`src/rtl/cpu_mem_pkg.sv`:
```
// -----------------------------------------------------------------------------
// cpu_mem_pkg
// Shared definitions for the stack memory responder and its storage array:
//   - mem_state_e : responder FSM states (IDLE / WAIT / RESP)
//   - DEF_ADDR_W  : default word-address width
//   - DEF_DATA_W  : default data word width
//   - WAIT_CNT_W  : width of the wait-state counter (covers 0..15 wait cycles)
// -----------------------------------------------------------------------------
package cpu_mem_pkg;

    localparam int DEF_ADDR_W = 8;
    localparam int DEF_DATA_W = 16;
    localparam int WAIT_CNT_W = 4;

    typedef enum logic [1:0] {
        ST_IDLE = 2'd0,
        ST_WAIT = 2'd1,
        ST_RESP = 2'd2
    } mem_state_e;

endpackage

```
`src/rtl/stack_mem_array.sv`:
```
// -----------------------------------------------------------------------------
// stack_mem_array
// 2^ADDR_W x DATA_W storage with one synchronous write port and one registered
// read port. The responder pulses rd_en_i only on the edge that enters its
// response state, so rdata_o holds the captured word for the whole response.
// Contents are never cleared.
//
// Ports:
//   clock    in   system clock
//   wr_en_i  in   write addr_i with wdata_i on this edge
//   rd_en_i  in   capture mem[addr_i] into the read register on this edge
//   addr_i   in   ADDR_W word address shared by both ports
//   wdata_i  in   DATA_W write data
//   rdata_o  out  DATA_W registered read data
// -----------------------------------------------------------------------------
module stack_mem_array
    import cpu_mem_pkg::*;
#(
    parameter int ADDR_W = DEF_ADDR_W,
    parameter int DATA_W = DEF_DATA_W
) (
    input  logic              clock,
    input  logic              wr_en_i,
    input  logic              rd_en_i,
    input  logic [ADDR_W-1:0] addr_i,
    input  logic [DATA_W-1:0] wdata_i,
    output logic [DATA_W-1:0] rdata_o
);

    logic [DATA_W-1:0] mem_q [2**ADDR_W];
    logic [DATA_W-1:0] rdata_q;

    always_ff @(posedge clock) begin
        if (wr_en_i) begin
            mem_q[addr_i] <= wdata_i;
        end
        if (rd_en_i) begin
            rdata_q <= mem_q[addr_i];
        end
    end

    assign rdata_o = rdata_q;

endmodule

```
`src/rtl/stack_mem_responder.sv`:
```
// -----------------------------------------------------------------------------
// stack_mem_responder
// Single-outstanding memory responder for a CPU stack. A request is accepted
// in IDLE, optionally waits WAIT_CYC cycles, then presents one response that
// is held until the initiator consumes it. Transactions are fully serialized.
//
// Optional feature (macro STACK_BOUNDS_CHECK_EN):
//   defined   - addresses outside STACK_LO..STACK_HI complete with normal
//               timing, resp_err=1, resp_rdata=0 and no array write.
//   undefined - resp_err is always 0 and every address reaches the array.
//
// Ports:
//   clock       in   system clock
//   reset       in   synchronous active-high reset
//   req_valid   in   request present
//   req_write   in   1 = write, 0 = read
//   req_addr    in   ADDR_W word address (used as given, never modified)
//   req_wdata   in   DATA_W write data
//   req_ready   out  high only in IDLE
//   resp_valid  out  high throughout the response state
//   resp_ready  in   initiator consumes the response
//   resp_rdata  out  DATA_W read data, 0 for writes and errored accesses
//   resp_err    out  access rejected by the bounds check
// -----------------------------------------------------------------------------
module stack_mem_responder
    import cpu_mem_pkg::*;
#(
    parameter int                ADDR_W   = DEF_ADDR_W,
    parameter int                DATA_W   = DEF_DATA_W,
    parameter int                WAIT_CYC = 1,
    parameter logic [ADDR_W-1:0] STACK_LO = 8'h80,
    parameter logic [ADDR_W-1:0] STACK_HI = 8'hFF
) (
    input  logic              clock,
    input  logic              reset,
    input  logic              req_valid,
    input  logic              req_write,
    input  logic [ADDR_W-1:0] req_addr,
    input  logic [DATA_W-1:0] req_wdata,
    output logic              req_ready,
    output logic              resp_valid,
    input  logic              resp_ready,
    output logic [DATA_W-1:0] resp_rdata,
    output logic              resp_err
);

    // Counter value on the last wait cycle; unused when WAIT_CYC is 0.
    localparam logic [WAIT_CNT_W-1:0] WAIT_LAST =
        WAIT_CNT_W'((WAIT_CYC > 0) ? (WAIT_CYC - 1) : 0);

    mem_state_e            state_q;
    logic [WAIT_CNT_W-1:0] wait_cnt_q;
    logic                  write_q;
    logic [ADDR_W-1:0]     addr_q;
    logic [DATA_W-1:0]     wdata_q;
    logic                  req_ready_q;
    logic                  resp_valid_q;
    logic                  resp_err_q;
    logic                  resp_data_q;   // response carries array read data

    logic                  accept;
    logic                  wait_done;
    logic                  enter_resp;
    logic                  acc_write;
    logic [ADDR_W-1:0]     acc_addr;
    logic [DATA_W-1:0]     acc_wdata;
    logic                  acc_in_bounds;
    logic                  arr_wr_en;
    logic                  arr_rd_en;
    logic [DATA_W-1:0]     arr_rdata;

    assign accept    = req_valid && (state_q == ST_IDLE) && !reset;
    assign wait_done = (state_q == ST_WAIT) && (wait_cnt_q == WAIT_LAST);

    // With zero wait states the response state is entered on the accept edge
    // itself, before the request registers are loaded, so the live request
    // fields drive the array on that edge.
    assign enter_resp = !reset && (((WAIT_CYC == 0) && accept) || wait_done);
    assign acc_write  = (state_q == ST_IDLE) ? req_write : write_q;
    assign acc_addr   = (state_q == ST_IDLE) ? req_addr  : addr_q;
    assign acc_wdata  = (state_q == ST_IDLE) ? req_wdata : wdata_q;

`ifdef STACK_BOUNDS_CHECK_EN
    // One extra MSB keeps the comparisons from being trivially constant when
    // a bound sits at the edge of the address range.
    assign acc_in_bounds = ({1'b0, acc_addr} >= {1'b0, STACK_LO}) &&
                           ({1'b0, acc_addr} <= {1'b0, STACK_HI});
`else
    logic unused_bounds;
    assign unused_bounds = ^{STACK_LO, STACK_HI};
    assign acc_in_bounds = 1'b1;
`endif

    assign arr_wr_en = enter_resp &&  acc_write && acc_in_bounds;
    assign arr_rd_en = enter_resp && !acc_write && acc_in_bounds;

    stack_mem_array #(
        .ADDR_W (ADDR_W),
        .DATA_W (DATA_W)
    ) u_array (
        .clock   (clock),
        .wr_en_i (arr_wr_en),
        .rd_en_i (arr_rd_en),
        .addr_i  (acc_addr),
        .wdata_i (acc_wdata),
        .rdata_o (arr_rdata)
    );

    always_ff @(posedge clock) begin
        if (reset) begin
            state_q      <= ST_IDLE;
            wait_cnt_q   <= '0;
            req_ready_q  <= 1'b1;
            resp_valid_q <= 1'b0;
            resp_err_q   <= 1'b0;
            resp_data_q  <= 1'b0;
        end else begin
            case (state_q)
                ST_IDLE: begin
                    if (accept) begin
                        write_q     <= req_write;
                        addr_q      <= req_addr;
                        wdata_q     <= req_wdata;
                        wait_cnt_q  <= '0;
                        req_ready_q <= 1'b0;
                        state_q     <= (WAIT_CYC == 0) ? ST_RESP : ST_WAIT;
                    end
                end
                ST_WAIT: begin
                    if (wait_done) begin
                        state_q <= ST_RESP;
                    end else begin
                        wait_cnt_q <= wait_cnt_q + 1'b1;
                    end
                end
                ST_RESP: begin
                    if (resp_ready) begin
                        state_q      <= ST_IDLE;
                        req_ready_q  <= 1'b1;
                        resp_valid_q <= 1'b0;
                        resp_err_q   <= 1'b0;
                        resp_data_q  <= 1'b0;
                    end
                end
                default: begin
                    state_q     <= ST_IDLE;
                    req_ready_q <= 1'b1;
                end
            endcase
            if (enter_resp) begin
                resp_valid_q <= 1'b1;
                resp_err_q   <= !acc_in_bounds;
                resp_data_q  <= !acc_write && acc_in_bounds;
            end
        end
    end

    assign req_ready  = req_ready_q;
    assign resp_valid = resp_valid_q;
    assign resp_err   = resp_err_q;
    assign resp_rdata = resp_data_q ? arr_rdata : '0;

endmodule

```
`config.mk`:
```
export PLATFORM = asap7
export DESIGN_NAME = stack_mem_responder
export DESIGN_NICKNAME = d
export VERILOG_FILES = /design/src/rtl/cpu_mem_pkg.sv /design/src/rtl/stack_mem_array.sv /design/src/rtl/stack_mem_responder.sv
export SDC_FILE = /design/constraint.sdc
export NUM_CORES = 2
export LEC_CHECK = 0
export BUFFER_PORTS_ARGS = -buffer_cell BUFx2_ASAP7_75t_R
export CAP_MARGIN = 15
export CORE_MARGIN = 1
export CORE_UTILIZATION = 30
export CORNER = WC
export CTS_CLUSTER_SIZE = 16
export DETAILED_ROUTE_END_ITERATION = 10
export GPL_TIMING_DRIVEN = 1
export SLEW_MARGIN = 0
export SYNTH_ARGS = -nofsm -noshare
export SYNTH_HDL_FRONTEND = slang
export SYNTH_SLANG_ARGS = --single-unit
```
`constraint.sdc`:
```
# times in ps, capacitances in fF
create_clock -name clock -period 1200 [get_ports clock]
set_clock_uncertainty 5 [all_clocks]
set_input_delay 120 -clock clock [delete_from_list [all_inputs] [get_ports clock]]
set_output_delay 120 -clock clock [all_outputs]
set_load 1 [all_outputs]
```
==> impl_summary.md <==
Power
Of the total power, combinational logic draws 0.138. Of the total power, registers draw 0.436. The share of power burned in the clock network is 0.426.

For this design the ratio of total power to cell area is 2750 nW/µm². The internal power component is 5.78 mW. For this design the static power due to leakage is 38600 nW. Summed over all nets, the switching power comes to 1.79 mW. The switching fraction of total power is 0.235. VDD sags by at most 1.59 mV.

CTS
TritonCTS built the clock tree. CTS placed an instance of BUFx24_ASAP7_75t_R at the clock tree root. The clock net in this run drives a total of 4146 sinks. The later-pin clock latency in the skew report is 194 ps. After clock tree synthesis, the repair step resized 0 gates.

The number of buffers created by CTS is 297. The clock slew at the register clock pins of the worst setup and hold paths is 20 ps. The longest clock path from root to sink contains 4 buffers. The clock tree synthesis step divided the H-tree into 5 levels.

Hold path
The hold path startpoint is resp_ready. The worst hold path passes through 5 cells. For hold timing, the worst endpoint is resp_valid. The path category of the worst min-delay check is input port to flop.

Synthesis
The most frequent cell after synthesis is OA21x2_ASAP7_75t_R. The library cell with the largest summed area after synthesis is DFFHQNx1_ASAP7_75t_R. The number of nets in the synthesized netlist is 19300. The netlist uses 31 different library cells. The sequential-to-total area share from yosys stat is 0.447. The commonest cells after synthesis are OA21x2_ASAP7_75t_R (4448), DFFHQNx1_ASAP7_75t_R (4146), NAND2x1_ASAP7_75t_R (4142). The fraction of post-synthesis cell area in the top cell type by area is 0.447. The mapped cell area is 2710 µm². Synthesis produced 19300 cells. For this run, the number of Yosys warnings is 1.

A synthesized cell averages 0.140 µm². Ranked by total cell area, the synthesized netlist is headed by DFFHQNx1_ASAP7_75t_R (45%), OA21x2_ASAP7_75t_R (17%), NAND2x1_ASAP7_75t_R (13%). The share of flip-flops with an asynchronous set or reset is 0. In the synthesized netlist the dominant register cell turns out to be DFFHQNx1_ASAP7_75t_R.

The number of register bits inferred by synthesis is 4146.

Route
The total via count in the routed design is 182000. The first routing iteration left 3287 violations. The total iterations of the first detailed-routing run is 5.

The total M4 wirelength after detailed routing is 7610 µm. Summed over all nets, wire length on M3 after detailed routing comes to 35100 µm. After detailed routing, the number of vias per cell comes to 9.42.

The routed length per placed instance is 3.86 µm. The M2 wire length is 30400 µm. Once detail routing completed, the nets flagged for antenna violations numbered 0. The routed wire length is 74500 µm. In the routed design, unresolved DRC markers number 0.

Floorplan
The initial utilization of the core area, before any placement, comes to 0.301. The total area inside the core boundary comes to 9000 µm². The die covers 9410 µm². The number of standard-cell rows in the floorplan is 351. The horizontal die dimension is 97.0 µm. The height of the chip is 97.0 µm. In this run the count of I/O pins placed on the die edge is 48.

Critical path
The category of the most critical setup path is flop to flop. The worst register-to-register path ends at u_array.rdata_o[15]. The required time of the worst setup path is 1370 ps.

The timing startpoint of the critical path is state_q[1]. The cell repeated most along the worst path is OA31x2_ASAP7_75t_R. The depth of the worst register-to-register path is 11.

Along the worst path, the maximum fanout reaches 47. The source of the worst register-to-register timing path is state_q[1]. Traced cell by cell, the critical path runs through NAND2x2, OR3x1, AND2x4, BUFx6f, BUFx5, OAI22x1, OA21x2, OA31x2, OR4x1, AO22x1, OA31x2. The sort of element at the end of the critical path is a flop. Data arrives at the worst endpoint at 1219 ps.

The largest single stage delay on the critical path is 118 ps. The worst setup path is launched from a flop. The slowest cell on the critical path is DFFHQNx1_ASAP7_75t_R. The worst register-to-register path has a setup slack of 151 ps.

Global route
In the global route stage, overall resource usage came out at 0.0900. The first global-routing pass estimated 104000 µm of wire. The via count of the first global-routing pass is 151000. The total overflow left after global routing is 0. The pin count of the biggest net entering global routing is 80.

STA
The minimum clock period after layout is 1049 ps. The total of endpoints with negative setup slack in the final report is 0. Of the available clock period, the critical path in the final layout requires 0.874. Setup repair after global routing left no endpoint under its margin. The count of final max-slew check failures is 0. The setup TNS is 0 ps. The final count of hold timing violations is 0. Static timing analysis puts the maximum clock frequency at 0.953 GHz. For the pin with the worst max-slew slack, the measured transition is 307 ps. The headroom to the max-slew limit is 0.0418.

Cells and area
Once layout is complete, the cells apart from fillers number 19300. The signed area change from the synthesized netlist to the final layout is 2.25%. The number of nets in the final layout is 18100. The number of antenna diodes in the final layout is 0. At the end of the flow the core is filled with cells to 0.308. Of the cells placed in the final design, the portion with a size suffix greater than 1 is 0.389.

Status
The run finished with clean final reports.

Flow run
The number of violations of the max-capacitance limit is 0.

Place
The number of buffers added on ports is 46. The congestion estimate from routability-driven global placement came to 0.582. Summed over all nets, the half-perimeter wirelength after detailed placement is 44800 µm. The number of placed instances, taps included is 18900.
==> per-layer routing <==
layer	GRT usage	part of all wire	vias up
M7	0	0.000054	-
M6	0	0.00016	6
M5	0.0111	0.018	13
M4	0.0227	0.10	802
M3	0.180	0.47	10700
M2	0.224	0.41	107000
M1	-	-	63600
==> how the worst max path moves through the flow <==
| stage | end | cells after the start | slack, ps |
|---|---|---|---|
| finish | u_array.rdata_o[15] | 11 | 151 |
| global route | u_array.rdata_o[10] | 11 | 160 |
| CTS | u_array.rdata_o[15] | 11 | 207 |
| detailed placement | u_array.rdata_o[15] | 11 | 215 |
| global placement | u_array.rdata_o[15] | 11 | 213 |
| floorplan | u_array.mem_q[135][11] | 11 | 564 |
==> logic make-up after synthesis <==
group / Yosys count / synth area share
AOI/OAI and AO/OA: 7651 / 0.316
DFF: 4146 / 0.447
and+or+nand+nor: 5255 / 0.172
other: 1 / 0.0000162
buffers and inverters: 2240 / 0.0653
==> power groups by stage <==
stage | clock network (mW) | logic, mW | registers (mW)
6_report | 3.24 | 1.05 | 3.31
5_1_grt | 3.35 | 1.08 | 3.31
4_1_cts | 3.25 | 1.04 | 3.32
3_5_place_dp | 0 | 1.03 | 3.41
3_3_place_gp | 0 | 1.03 | 3.41
2_1_floorplan | 0 | 0.811 | 3.41
==> final cells by class <==
cell class / instances / area [µm²]
clock buffer: 322 / 137
tie: 1 / 0.0437
clock inverter: 13 / 3.09
tap: 1231 / 35.9
inverter: 17 / 0.744
fill: 37500 / 6230
sequential: 4146 / 1210
multi-input combinational: 12900 / 1320
timing repair buffer: 667 / 60.4
==> stage by stage <==
step | cell area (µm²) | worst slack [ps] | hold WS (ps) | power [mW]
global placement | 2620 | 213 | 77.5 | 4.44
CTS | 2770 | 207 | 2.53 | 7.60
detailed placement | 2620 | 215 | 77.4 | 4.44
global route | 2770 | 160 | 33.6 | 7.75
finish | 2770 | 151 | 46.8 | 7.61
floorplan | 2710 | 564 | 70.5 | 4.22
==> worst max-delay path, delay by kind of cell (launching register included) <==
family	cells	cell delay [ps]
buffers and inverters	2	176
flip-flops	1	118
AND/OR/NAND/NOR	4	311
AO/OA/AOI/OAI	5	285
==> placed cells by master, fill, tap and decap left out, drive strengths merged <==
master	instances
OA21	4448
AND3	5
OA31	163
OAI22	843
AO221	7
OR3	30
OR2	550
AO21	1345
NAND2	4143
DFFHQN	4146
AO211	7
TIELO	1
AO32	1
OA22	816
AND4	398
NOR2	65
AND2	20
AO22	10
BUF	989
INV	25
OAI21	6
CKINVDC	5
OR4	42
OR5	2
AOI21	5
==> flip-flops by register name (all words and copies together) (netlist names) <==
name / count
addr_q: 8
u_array.mem_q: 4096
wdata_q: 16
write_q: 1
resp_data_q: 1
state_q: 2
wait_cnt_q: 4
req_ready: 1
u_array.rdata_o: 16
resp_valid: 1
==> what timing repair did <==
action | in CTS | in global routing
setup buffers | 0 | 0
hold buffers | 94 | 0
hold endpoints to repair | 34 | 0
setup endpoints to repair | 0 | 0
Note: power is estimated with default switching activity, not from simulation.
